$ cat src/rtl/alu_cmd_capture_pkg.sv
// Shared constants for the ALU command capture front-end: one-hot op codes,
// button lane indices and the board-clock debounce default.
package alu_cmd_capture_pkg;

    localparam int unsigned DEBOUNCE_DEFAULT = 32'd1000000;
    localparam int unsigned CNT_W_DEFAULT    = 32'd20;

    localparam logic [3:0] OP_ADD = 4'b0001;
    localparam logic [3:0] OP_SUB = 4'b0010;
    localparam logic [3:0] OP_AND = 4'b0100;
    localparam logic [3:0] OP_XOR = 4'b1000;

    // Lane index equals the op_sel bit the button drives.
    localparam int unsigned BTN_ADD = 32'd0;
    localparam int unsigned BTN_SUB = 32'd1;
    localparam int unsigned BTN_AND = 32'd2;
    localparam int unsigned BTN_XOR = 32'd3;
    localparam int unsigned BTN_NUM = 32'd4;

    // Board wiring puts the lowest pin at the operand MSB.
    function automatic logic [3:0] rev4(input logic [3:0] v);
        return {v[0], v[1], v[2], v[3]};
    endfunction

endpackage

$ cat src/rtl/alu_cmd_capture_btn_debounce.sv
// One button lane: 2-flop synchroniser, debounce counter, stable level and
// a single-cycle pulse on each accepted 0->1 transition.
module btn_debounce
    import alu_cmd_capture_pkg::*;
#(
    parameter int unsigned DEBOUNCE_CYCLES = DEBOUNCE_DEFAULT,
    parameter int unsigned CNT_W           = CNT_W_DEFAULT
) (
    input  logic clk,
    input  logic rst,
    input  logic btn,
    output logic level,
    output logic rise
);

    localparam logic [CNT_W-1:0] CNT_LAST = CNT_W'(DEBOUNCE_CYCLES - 32'd1);

    logic [1:0]       sync_r;
    logic             stable_r;
    logic             stable_d_r;
    logic [CNT_W-1:0] cnt_r;
    logic             raw_s;

    assign raw_s = sync_r[1];

    // Synchronise, then accept a new level only after it persists long enough.
    always_ff @(posedge clk or posedge rst) begin
        if (rst) begin
            sync_r     <= 2'b00;
            stable_r   <= 1'b0;
            stable_d_r <= 1'b0;
            cnt_r      <= {CNT_W{1'b0}};
        end else begin
            sync_r     <= {sync_r[0], btn};
            stable_d_r <= stable_r;
            if (raw_s == stable_r) begin
                cnt_r <= {CNT_W{1'b0}};
            end else if (cnt_r == CNT_LAST) begin
                stable_r <= raw_s;
                cnt_r    <= {CNT_W{1'b0}};
            end else begin
                cnt_r <= cnt_r + CNT_W'(1);
            end
        end
    end

    assign level = stable_r;
    assign rise  = stable_r & ~stable_d_r;

endmodule

$ cat src/rtl/alu_cmd_capture.sv
// Front-end for the 4-bit ALU: debounces the op buttons and, on each press,
// latches a one-hot op select plus a snapshot of the switch operands.
module alu_cmd_capture
    import alu_cmd_capture_pkg::*;
#(
    parameter int unsigned DEBOUNCE_CYCLES = DEBOUNCE_DEFAULT,
    parameter int unsigned CNT_W           = CNT_W_DEFAULT
) (
    input  logic       clk,
    input  logic       rst,
    input  logic [7:0] sw_pin,
    input  logic [7:0] dip_pin,
    input  logic       btn_0,
    input  logic       btn_1,
    input  logic       btn_3,
    input  logic       btn_4,
    output logic [3:0] op_sel,
    output logic [3:0] opnd_a,
    output logic [3:0] opnd_b,
    output logic [3:0] opnd_c,
    output logic [3:0] opnd_d,
    output logic       op_valid,
    output logic [3:0] btn_state
);

    logic [BTN_NUM-1:0] btn_raw_s;
    logic [BTN_NUM-1:0] level_s;
    logic [BTN_NUM-1:0] rise_s;
    logic [3:0]         sel_s;
    logic [7:0]         sw_meta_r;
    logic [7:0]         sw_sync_r;
    logic [7:0]         dip_meta_r;
    logic [7:0]         dip_sync_r;

    assign btn_raw_s = {btn_0, btn_3, btn_1, btn_4};

    for (genvar i = 0; i < BTN_NUM; i++) begin : g_btn
        btn_debounce #(
            .DEBOUNCE_CYCLES(DEBOUNCE_CYCLES),
            .CNT_W          (CNT_W)
        ) u_debounce (
            .clk  (clk),
            .rst  (rst),
            .btn  (btn_raw_s[i]),
            .level(level_s[i]),
            .rise (rise_s[i])
        );
    end

    assign btn_state = level_s;

    // Fixed priority when several presses are accepted in the same cycle.
    always_comb begin
        sel_s = 4'b0000;
        if (rise_s[BTN_XOR]) begin
            sel_s = OP_XOR;
        end else if (rise_s[BTN_AND]) begin
            sel_s = OP_AND;
        end else if (rise_s[BTN_SUB]) begin
            sel_s = OP_SUB;
        end else if (rise_s[BTN_ADD]) begin
            sel_s = OP_ADD;
        end else begin
            sel_s = 4'b0000;
        end
    end

    // Switch synchronisers and the press-triggered op/operand snapshot.
    always_ff @(posedge clk or posedge rst) begin
        if (rst) begin
            sw_meta_r  <= 8'h00;
            sw_sync_r  <= 8'h00;
            dip_meta_r <= 8'h00;
            dip_sync_r <= 8'h00;
            op_sel     <= 4'b0000;
            opnd_a     <= 4'b0000;
            opnd_b     <= 4'b0000;
            opnd_c     <= 4'b0000;
            opnd_d     <= 4'b0000;
            op_valid   <= 1'b0;
        end else begin
            sw_meta_r  <= sw_pin;
            sw_sync_r  <= sw_meta_r;
            dip_meta_r <= dip_pin;
            dip_sync_r <= dip_meta_r;
            if (|rise_s) begin
                op_sel   <= sel_s;
                opnd_a   <= rev4(sw_sync_r[3:0]);
                opnd_b   <= rev4(sw_sync_r[7:4]);
                opnd_c   <= rev4(dip_sync_r[3:0]);
                opnd_d   <= rev4(dip_sync_r[7:4]);
                op_valid <= 1'b1;
            end else begin
                op_valid <= 1'b0;
            end
        end
    end

endmodule

$ cat config.mk
export PLATFORM = ihp-sg13g2
export DESIGN_NAME = alu_cmd_capture
export DESIGN_NICKNAME = d
export VERILOG_FILES = /design/src/rtl/alu_cmd_capture_pkg.sv /design/src/rtl/alu_cmd_capture_btn_debounce.sv /design/src/rtl/alu_cmd_capture.sv
export SDC_FILE = /design/constraint.sdc
export NUM_CORES = 1
export LEC_CHECK = 0
export BUFFER_PORTS_ARGS = -buffer_cell sg13g2_buf_2
export CAP_MARGIN = 20
export CORE_MARGIN = 17
export CORE_UTILIZATION = 30
export CTS_CLUSTER_SIZE = 5
export DETAILED_ROUTE_END_ITERATION = 8
export SETUP_SLACK_MARGIN = 0.4
export SLEW_MARGIN = 25
export SYNTH_ARGS = -nofsm -noshare
export SYNTH_HDL_FRONTEND = slang
export SYNTH_SLANG_ARGS = --single-unit
$ cat constraint.sdc
create_clock -name clk -period 4.8 [get_ports clk]
set_input_delay 0.48 -clock clk [delete_from_list [all_inputs] [get_ports clk]]
set_output_delay 0.48 -clock clk [all_outputs]
set_load 0.1 [all_outputs]
**Word level (Yosys, flattened, before mapping)**

Index checks and enable logic that the tools add are counted.

- ROM bits: 0
- Memories kept: 0
- Bits in latches: 0
- Bits of input ports: 22
- Bits in registers: 149
- Memory bits (writable): 0
- Output and inout port bits: 25

- Shifts and indexed selects: 0
- Reduce and logical (&&, ||, !) cells: 5
- Div/mod/pow operators: 0
- Muxes and demuxes: 13
- Eq/ne operators: 8
- Bitwise logic cells: 12
- Magnitude comparators: 0
- $add $sub $neg: 4
- Multiply operators: 0

Operators with widths:

| cell | count |
|---|---|
| $mux W20 | 8 |
| $add A20 B1 Y20 const B | 4 |
| $eq A20 B20 Y1 const B | 4 |
| $not A1 Y1 | 8 |
| $reduce_and A2 Y1 | 4 |
| $and A1 B1 Y1 | 4 |
| $eq A1 B1 Y1 | 4 |
| $mux W4 | 1 |
| $reduce_or A4 Y1 | 1 |
| $mux W3 | 1 |
| $mux W1 | 2 |
| $mux W2 | 1 |

**Logic depth before layout (Yosys ltp)**

Gate-level depths: netlist of the first run.

- Depth after elaboration: 6
- Mapped depth: 7
- Gate-level depth less buffers: 4

**Cells and area by module**

A second synthesis of the first run with hierarchy kept.

- Cells, all modules: 563
- Area, all modules: 11715.6 µm²

Modules (own cells, without submodules):

| module | times used | sequential area each (µm²) | cells each | area each (µm²) |
|---|---|---|---|---|
| btn_debounce | 4 | 1175.7 | 120 | 2168.2 |
| alu_cmd_capture | 1 | 2596.4 | 83 | 3042.7 |

**Worst setup path after synthesis of the first run**

No wires, ideal clock.

- Kind: reg2reg
- Start: register g_btn[0].u_debounce.cnt_r[0]
- End: register g_btn[0].u_debounce.stable_r
- Arrival time: 1019 ps
- Stages on the path, launching flop included: 7
- Slack: 3659 ps
- Required time: 4678 ps
- Period minus slack after synthesis: 1141 ps
- Cell sequence: dfrbpq_1 > buf_8 > and4_1 > buf_8 > nand3_1 > nor4_2 > mux2_1

- Word-level cells in the longest chain between the ends: 2

RTL lines:

| element | RTL line | source |
|---|---|---|
| from (decl) | alu_cmd_capture_btn_debounce.sv:21 | `logic [CNT_W-1:0] cnt_r;` |
| from (signal assigned) | alu_cmd_capture_btn_debounce.sv:32 | `cnt_r <= {CNT_W{1'b0}};` |
| from (signal assigned) | alu_cmd_capture_btn_debounce.sv:37 | `cnt_r <= {CNT_W{1'b0}};` |
| from (signal assigned) | alu_cmd_capture_btn_debounce.sv:40 | `cnt_r <= {CNT_W{1'b0}};` |
| $eq A20 B20 Y1 | alu_cmd_capture_btn_debounce.sv:38 | `end else if (cnt_r == CNT_LAST) begin` |
| $reduce_and A2 Y1 (no source line) | - |  |
| to (signal assigned) | alu_cmd_capture_btn_debounce.sv:39 | `stable_r <= raw_s;` |
| to (decl) | alu_cmd_capture_btn_debounce.sv:19 | `logic stable_r;` |

No other way between the ends.
A chain may end at the register's enable or synchronous reset.

==> metrics.txt, run 1 <==
TritonCTS clock tree=built; Detailed Routing Iterations Pass 1=4; initial core utilization=0.305; Nets=665; post-synthesis sequential area ratio=0.635; Synth Cell Area=11,500 µm²; Die Footprint=52,800 µm²; Pwr Density=236 nW/µm²; area share of and/or/nand/nor cells after synthesis=0.179; # Post-CTS Setup Buffers=0; Crit Path Class=in -> async; Critical path buffers and inverters=7; Worst slew margin=0.824; delay-heaviest family, CP=buffers and inverters; CTS sink cnt=149; Cells after Synth=549; startpoint types=input pin; Required @ worst endpoint=4.98 ns; average routed wire per standard cell=26.1 µm; share of layout cells above drive strength 1=0.147; Die X=230 µm; Non-Filler Instances=652; gp weighted congestion=0.462; Clock Path Buffers=3; sw frac=0.143; core area=37,700 µm²; via count=4,088; critical path endpoint category=async pin; Unique masters post-synth=29; Mean Syn Cell Area=21.0 µm²; IO Count=47; Total Routed Length=17,000 µm; Tightest Pin Transition=0.441 ns; Metal2 WL=9570 µm; drt drc=0; leakage=1600 nW; CP max-delay cell=buf_1; initial antenna violation count=0; CTS-repair resized insts=0; IO buf count=46; Finish-stage setup viols=0; Yosys warnings=1; Die Ht=230 µm; Peak VDD IR=2.37 mV; Int Power=2.70 mW; dpl hpwl=12,100 µm; drt via density=6.27; Synth Flop Type=dfrbpq_1; Net Switching=0.451 mW; Post-Syn Nets=571; outcome=finished with violations; Rows=51; crit path DAT=1.81 ns; clock latency on the worst-skew pair=0.37 ns; vias in the first global route=4,335; worst hold path type=reg -> reg; crit path cell chain=buf_2, inv_1, buf_1, buf_1, buf_1, buf_1, buf_1; total CTS buffers=49; post-route clock period utilization=0.338; wire length on Metal4=147 µm; Max-Cap Viols=0; Cells after DPL=592; Max Slew Vio Count=0; Sequential Power Share=0.540; max-fanout violation count=1; max incr delay on CP=0.25 ns; Metal3 wire len=7290 µm; global-route wire length before repair=27,700 µm; gr usage total=0.0446; Clk pwr share=0.447; Reg clk slew, reported paths=0.02 ns; CP max FO=8; Fin. Hold Viols=0; Ant. Diodes=0; Fmax achieved=616 MHz; Comb pwr share=0.012; commonest non-fill, non-tap cell in the layout=dfrbpq_1; xor-xnor portion of the synthesized cell area=0.0644; setup TNS=0 ns; ANT nets after route=0; mux cell area share after synthesis=0.0315; largest family of logic cells by synthesized area=simple AND/OR/NAND/NOR gates; Well-Tap Cells=0; Post-CTS Hold Fix Bufs=0; initial drt markers=140; Layout area overhead=16.4%; Root Buffer=buf_8; commonest cells after routing, fill and taps aside=dfrbpq_1 (149), nor2_1 (51), buf_2 (46), buf_1 (35), buf_8 (33); failing checks=max-fanout violations; synthesized flop and latch total=149; largest net degree at the start of global routing=17; H-tree Lvls=5; CP most frequent cell=buf_1; minimum clock period=1.62 ns; Compound-Gate Fraction of Synth Area=0.0521; RSZ-0062 raised after global routing=false; clock skew=0.00897 ns; remaining global-route overflow=0
-- power by group through the flow --
| stage | Sequential, mW | Clock, mW | Combinational (mW) |
|---|---|---|---|
| global route | 1.71 | 1.49 | 0.0447 |
| global placement | 1.72 | 0 | 0.0399 |
| detailed placement | 1.72 | 0 | 0.0404 |
| finish | 1.70 | 1.41 | 0.0393 |
| CTS | 1.70 | 1.43 | 0.0407 |
| floorplan | 1.73 | 0 | 0.0259 |
-- synthesized netlist by cell type, drive strengths merged, types with 17 or more instances --
cell type | instances | area, µm²
nor2 | 51 | 370
or3 | 22 | 279
xor2 | 22 | 319
inv | 17 | 92.5
xnor2 | 29 | 421
a21oi | 19 | 172
mux2 | 20 | 363
o21ai | 27 | 245
nand2 | 28 | 203
nand4 | 18 | 196
dfrbpq | 149 | 7300
buf | 38 | 348
nand3 | 24 | 218
-- area by class of cell --
class	instances	area (µm²)
Sequential cell	149	7300
Fill cell	2328	24300
Clock buffer	49	1500
Inverter	17	92.5
Timing Repair Buffer	81	671
Clock inverter	11	59.9
Multi-Input combinational cell	345	3760
-- cells by family after synthesis --
| group | after synthesis |
|---|---|
| muxes | 20 |
| buffers and inverters | 55 |
| xor gates and xnor gates | 51 |
| AOI/OAI and AO/OA | 59 |
| and+or+nand+nor | 215 |
| DFF | 149 |
-- path summary, 6_finish.rpt --
kind                                                   startpoint                                       to  slack (ns)  cells after the start
hold / removal                            dip_meta_r[6]$_DFF_PP0_                  dip_sync_r[6]$_DFF_PP0_        0.19                      0
setup reg to reg           g_btn[0].u_debounce.cnt_r[0]$_DFF_PP0_  g_btn[0].u_debounce.cnt_r[17]$_DFF_PP0_        3.30                      4
max in group clk           g_btn[0].u_debounce.cnt_r[0]$_DFF_PP0_  g_btn[0].u_debounce.cnt_r[17]$_DFF_PP0_        3.30                      4
setup / recovery                                              rst  g_btn[0].u_debounce.cnt_r[13]$_DFF_PP0_        3.18                      7
min in group asynchronous                                     rst  g_btn[2].u_debounce.sync_r[0]$_DFF_PP0_        0.48                      2
hold reg to reg                           dip_meta_r[6]$_DFF_PP0_                  dip_sync_r[6]$_DFF_PP0_        0.19                      0
-- through the flow --
| stage | hold WS, ns | power, mW | utilization | setup WS (ns) | area (µm²) |
|---|---|---|---|---|---|
| 4_1_cts | 0.163 | 3.18 | 0.356 | 3.14 | 13400 |
| 6_report | 0.190 | 3.15 | 0.356 | 3.18 | 13400 |
| 3_5_place_dp | 0.184 | 1.76 | 0.314 | 2.77 | 11800 |
| 3_3_place_gp | 0.184 | 1.76 | 0.314 | 2.80 | 11800 |
| 5_1_grt | 0.150 | 3.24 | 0.356 | 3.06 | 13400 |
| 2_1_floorplan | 0.184 | 1.75 | - | 1.57 | 11500 |
-- state kept, by name, indices dropped and copies added (netlist names) --
| name | cells |
|---|---|
| dip_sync_r | 8 |
| sw_meta_r | 8 |
| op_sel | 4 |
| opnd_b | 4 |
| opnd_c | 4 |
| g_btn.u_debounce.stable_d_r | 4 |
| g_btn.u_debounce.level | 4 |
| opnd_a | 4 |
| op_valid | 1 |
| g_btn.u_debounce.cnt_r | 80 |
| opnd_d | 4 |
| dip_meta_r | 8 |
| sw_sync_r | 8 |
| g_btn.u_debounce.sync_r | 8 |
-- per-layer routing --
metal | GRT usage | part of all wire
Metal2 | 0.114 | 0.56
Metal3 | 0.0690 | 0.43
Metal4 | 0 | 0.0086
Metal5 | 0 | 0
No activity file was read; power rests on OpenSTA's default activity.
==> inputs of run 2 (changes only) <==
Clock period 4.8 ns to 1.5 ns, I/O delays scaled along.
==> metrics.txt, run 2 (synthesized netlist as in run 1, its figures left out) <==
Clk pwr share=0.446 (about the same); Die Ht=230 µm (unchanged); ANT nets after route=0 (unchanged); clock skew=0.00856 ns (-0.000410 ns); minimum clock period=1.15 ns; Layout area overhead=27.2%; share of layout cells above drive strength 1=0.226 (+0.0792); Reg clk slew, reported paths=0.02 ns (about the same); initial drt markers=178 (+27%); Die X=230 µm (unchanged); Metal3 wire len=7730 µm (+6.1%); startpoint types=flip-flop; outcome=finished with violations; crit path DAT=1.40 ns (-0.41 ns); CP max FO=3 (-5); r2r endpoint=g_btn[2].u_debounce.cnt_r[12]$_DFF_PP0_; Detailed Routing Iterations Pass 1=4 (unchanged); wire length on Metal4=348 µm (+140%); drt via density=6.04 (-3.7%); Worst slew margin=0.906 (+0.0816); max-fanout violation count=1 (unchanged); setup TNS=0 ns (unchanged); Comb pwr share=0.018 (+0.006); commonest cells after routing, fill and taps aside=dfrbpq_1 (112), buf_1 (105), buf_2 (61), nor2_1 (51), dfrbpq_2 (37); gp weighted congestion=0.460 (-0.35%); Root Buffer=buf_8; worst hold path type=in -> async; sw frac=0.145 (+0.00198); Crit Path Class=reg -> reg; CTS sink cnt=149 (unchanged); via count=4,612 (+13%); Fmax achieved=868 MHz; clock latency on the worst-skew pair=0.37 ns (about the same); Finish-stage setup viols=0 (unchanged); TritonCTS clock tree=built; Rows=51 (unchanged); IO buf count=46 (unchanged); initial core utilization=0.305 (unchanged); Final Core Density=0.388 (+0.0329); post-route clock period utilization=0.768; Ant. Diodes=0 (unchanged); IO Count=47 (unchanged); Int Power=8.70 mW (+220%); dpl hpwl=12,400 µm (+2.0%); total CTS buffers=49 (unchanged); Required @ worst endpoint=1.74 ns (-3.24 ns); Sequential Power Share=0.537 (-0.003); Die Footprint=52,800 µm² (unchanged); critical path endpoint category=flip-flop; Peak VDD IR=18.1 mV (+660%); H-tree Lvls=5 (unchanged); vias in the first global route=4,583 (+5.7%); Max-Cap Viols=0 (unchanged); average routed wire per standard cell=24.2 µm (-7.0%); Pwr Density=695 nW/µm² (+200%); remaining global-route overflow=0 (unchanged); footprint of the multi-input gates=3840 µm² (+2.0%); Max Slew Vio Count=0 (unchanged); Fin. Hold Viols=0 (unchanged); Total Routed Length=18,500 µm (+9.0%); Nets=777 (+17%); drt drc=0 (unchanged); FF-to-FF Start=g_btn[2].u_debounce.cnt_r[10]$_DFF_PP0_; Clock Path Buffers=3 (unchanged); core area=37,700 µm² (unchanged); total area of sequential cells=7370 µm² (+0.92%); Metal2 WL=10,400 µm (+9.1%); largest register by flop count=g_btn.u_debounce.cnt_r; largest net degree at the start of global routing=17 (unchanged); FILL cells=2,271 (-2.4%); leakage=1540 nW (-3.8%); Tightest Pin Transition=0.237 ns (-0.205 ns); RSZ-0062 raised after global routing=true; Well-Tap Cells=0 (unchanged); failing checks=max-fanout violations; gr usage total=0.0467 (+0.00204); Reg2Reg Setup Slack=0.35 ns (-2.95 ns); R2R depth=8 (+4); commonest non-fill, non-tap cell in the layout=dfrbpq_1; global-route wire length before repair=29,000 µm (+4.5%); Net Switching=1.47 mW (+230%); initial antenna violation count=0 (unchanged); number of flip-flops in the largest register=80 (unchanged)
[run 2: metrics by stage]
| stage | instance area (µm²) | hold WS, ns | worst slack [ns] | power [mW] | instances |
|---|---|---|---|---|---|
| finish | 14600 | 0.148 | 0.348 | 10.2 | 764 |
| global route | 14600 | 0.145 | 0.221 | 10.4 | 764 |
| CTS | 14200 | 0.138 | 0.368 | 10.2 | 715 |
| detailed placement | 12000 | 0.184 | 0.100 | 5.63 | 609 |
| global placement | 12000 | 0.185 | 0.108 | 5.63 | 609 |
| floorplan | 11500 | 0.182 | 0.359 | 5.57 | 549 |
[run 2: layout make-up]
cell class	instances	share of cell area
inverters	17	0.00670
flip-flops and latches	149	0.504
repair buffers	193	0.120
multi-input cells	345	0.262
clock buffers	49	0.103
clock inverters	11	0.00409
[run 2: metal layers]
metal   part of all wire  global-route usage  up-vias
Metal4             0.019                   0        2
Metal3              0.42              0.0708       84
Metal1                 -                   -     2455
Metal2              0.56               0.121     2071
Metal5           0.00011                   0        -
[run 2: worst max path at each step]
stage / from / to / cells past startpoint
finish: g_btn[2].u_debounce.cnt_r[10]$_DFF_PP0_ / g_btn[2].u_debounce.cnt_r[12]$_DFF_PP0_ / 8
global route: g_btn[2].u_debounce.cnt_r[9]$_DFF_PP0_ / g_btn[2].u_debounce.cnt_r[12]$_DFF_PP0_ / 8
CTS: g_btn[2].u_debounce.cnt_r[3]$_DFF_PP0_ / g_btn[2].u_debounce.cnt_r[13]$_DFF_PP0_ / 5
detailed placement: g_btn[2].u_debounce.level$_DFFE_PP0P_ / opnd_d[0]$_DFFE_PP0P_ / 5
global placement: g_btn[2].u_debounce.level$_DFFE_PP0P_ / opnd_b[1]$_DFFE_PP0P_ / 5
floorplan: g_btn[0].u_debounce.cnt_r[0]$_DFF_PP0_ / g_btn[0].u_debounce.level$_DFFE_PP0P_ / 6
[run 2: power by group through the flow]
stage	Sequential, mW	Clock, mW	Combinational [mW]
floorplan	5.49	0	0.0830
global placement	5.49	0	0.136
detailed placement	5.50	0	0.136
CTS	5.46	4.59	0.172
global route	5.46	4.77	0.199
finish	5.46	4.53	0.179
[run 2: what timing repair did]
action,4_1_cts,5_1_grt
pin swaps,26,40
setup buffers,26,49
resized for setup,24,43
setup endpoints to repair,57,68
hold buffers,20,0
endpoints found under the hold margin,20,0
[run 2: critical path, cell delays in order, from the launching register on]
cell and delay (ns):
dfrbpq_2 0.20, nand3_1 0.16, buf_1 0.11, buf_1 0.07
buf_1 0.07, buf_1 0.07, nor4_2 0.17, nand3b_1 0.11
a21oi_1 0.08
==> inputs of run 3 (changes only) <==
Clock period 1.5 ns to 1.2 ns, I/O delays scaled along.
==> metrics.txt, run 3 (synthesized netlist as in run 1, its figures left out) <==
largest net degree at the start of global routing=17 (unchanged); Finish-stage setup viols=0 (unchanged); Worst slew margin=0.903 (-0.00244); Critical path buffers and inverters=1 (-3); global-route wire length before repair=32,300 µm (+12%); delay-heaviest family, CP=simple AND/OR/NAND/NOR gates; largest register by flop count=g_btn.u_debounce.cnt_r; Clock Path Buffers=3 (unchanged); Max-Cap Viols=0 (unchanged); Fmax achieved=947 MHz (+9.1%); total CTS buffers=49 (unchanged); via count=4,806 (+4.2%); Clk pwr share=0.448 (+0.002); Required @ worst endpoint=1.43 ns (-0.31 ns); Sequential Power Share=0.531 (-0.006); minimum clock period=1.06 ns (-0.0962 ns); Int Power=10.9 mW (+26%); sw frac=0.149 (+0.00403); final setup margin=0.144 ns (-0.204 ns); Ant. Diodes=0 (unchanged); Detailed Routing Iterations Pass 1=4 (unchanged); CP max FO=8 (+5); Rows=51 (unchanged); dpl ws=0.0449 ns (-0.0553 ns); crit path DAT=1.28 ns (-0.12 ns); worst hold path type=in -> async; Reg clk slew, reported paths=0.03 ns (about the same); Peak VDD IR=11.3 mV (-37%); initial antenna violation count=0 (unchanged); max incr delay on CP=0.25 ns (+0.05 ns); Comb pwr share=0.022 (+0.004); initial drt markers=179 (+0.56%); H-tree Lvls=5 (unchanged); Final Core Density=0.444 (+0.0558); max-fanout violation count=1 (unchanged); drt drc=0 (unchanged); Layout area overhead=45.5%; gr usage total=0.0527 (+0.00601); Die X=230 µm (unchanged); Overall Power=12.9 mW (+26%); final hold slack=0.0618 ns (-0.0866 ns); startpoint types=flip-flop; critical path endpoint category=flip-flop; leakage=1470 nW (-4.7%); Fin. Hold Viols=0 (unchanged); commonest cells after routing, fill and taps aside=buf_1 (138), dfrbpq_1 (77), dfrbpq_2 (72), buf_8 (57), buf_2 (57); Root Buffer=buf_8; CP max-delay cell=or4_1; dpl hpwl=12,700 µm (+2.4%); Well-Tap Cells=0 (unchanged); TritonCTS clock tree=built; failing checks=max-fanout violations; crit path cell chain=nand4_1, or4_1, buf_8, or3_1, a221oi_1; average routed wire per standard cell=25.6 µm (+5.6%); Net Switching=1.92 mW (+30%); IO Count=47 (unchanged); drt via density=5.71 (-5.3%); gp weighted congestion=0.474 (+3.0%); post-route clock period utilization=0.880 (+0.112); Pwr Density=769 nW/µm² (+11%); Total Routed Length=21,500 µm (+16%); clock latency on the worst-skew pair=0.38 ns (about the same); Die Ht=230 µm (unchanged); share of layout cells above drive strength 1=0.346 (+0.120); outcome=finished with violations; RSZ-0062 raised after global routing=true; IO buf count=46 (unchanged); Nets=850 (+9.4%); Die Footprint=52,800 µm² (unchanged); Tightest Pin Transition=0.243 ns (+0.00613 ns); Max Slew Vio Count=0 (unchanged); CTS sink cnt=149 (unchanged); ANT nets after route=0 (unchanged); number of flip-flops in the largest register=80 (unchanged); vias in the first global route=4,861 (+6.1%); core area=37,700 µm² (unchanged); FILL cells=2,129 (-6.3%); commonest non-fill, non-tap cell in the layout=buf_1; setup TNS=0 ns (unchanged); Crit Path Class=reg -> reg; clock skew=0.0152 ns (+0.00667 ns); initial core utilization=0.305 (unchanged); remaining global-route overflow=0 (unchanged)
-- run 3: worst register-to-register path: stages (launching register included) --
cell	delay, ns
dfrbpq_2	0.18
nand4_1	0.11
or4_1	0.25
buf_8	0.10
or3_1	0.13
a221oi_1	0.13
-- run 3: repair_timing --
action,in CTS,in global routing
hold endpoints to repair,21,0
resized for setup,187,54
pin swaps,49,42
endpoints found under the setup margin,128,129
hold buffers,21,0
setup buffers,94,37
-- run 3: per-layer routing --
layer | wire [µm] | GRT usage
Metal2 | 12800 | 0.138
Metal3 | 8400 | 0.0786
Metal4 | 307 | 0
Metal5 | 0 | 0
-- run 3: metrics by stage --
stage / std cells / area [µm²]
floorplan: 549 / 11800
global route: 841 / 16700
finish: 841 / 16700
detailed placement: 625 / 12300
global placement: 625 / 12300
CTS: 804 / 16100
-- run 3: worst paths after layout --
kind | startpoint | endpoint | slack (ns) | cells past startpoint
min in group clk | sw_meta_r[5]$_DFF_PP0_ | sw_sync_r[5]$_DFF_PP0_ | 0.19 | 0
min reg2reg | sw_meta_r[5]$_DFF_PP0_ | sw_sync_r[5]$_DFF_PP0_ | 0.19 | 0
min | rst | g_btn[3].u_debounce.cnt_r[10]$_DFF_PP0_ | 0.06 | 3
max in group asynchronous | rst | g_btn[3].u_debounce.cnt_r[5]$_DFF_PP0_ | 0.77 | 4
max | g_btn[2].u_debounce.cnt_r[4]$_DFF_PP0_ | g_btn[2].u_debounce.cnt_r[18]$_DFF_PP0_ | 0.14 | 5
max reg2reg | g_btn[2].u_debounce.cnt_r[4]$_DFF_PP0_ | g_btn[2].u_debounce.cnt_r[18]$_DFF_PP0_ | 0.14 | 5
-- run 3: cell type report --
class / count / area, µm² / area share
Sequential cell: 149 / 7430 / 0.444
Multi-Input combinational cell: 345 / 4060 / 0.243
Timing Repair Buffer: 266 / 3540 / 0.212
Clock inverter: 11 / 59.9 / 0.00358
Clock buffer: 53 / 1530 / 0.0916
Inverter: 17 / 105 / 0.00629
-- run 3: power by group through the flow --
stage               Combinational (mW)  Sequential [mW]  Clock, mW
finish                           0.279             6.83       5.76
global route                     0.305             6.83       6.10
CTS                              0.251             6.82       5.82
detailed placement               0.185             6.87          0
global placement                 0.184             6.87          0
floorplan                        0.112             6.86          0
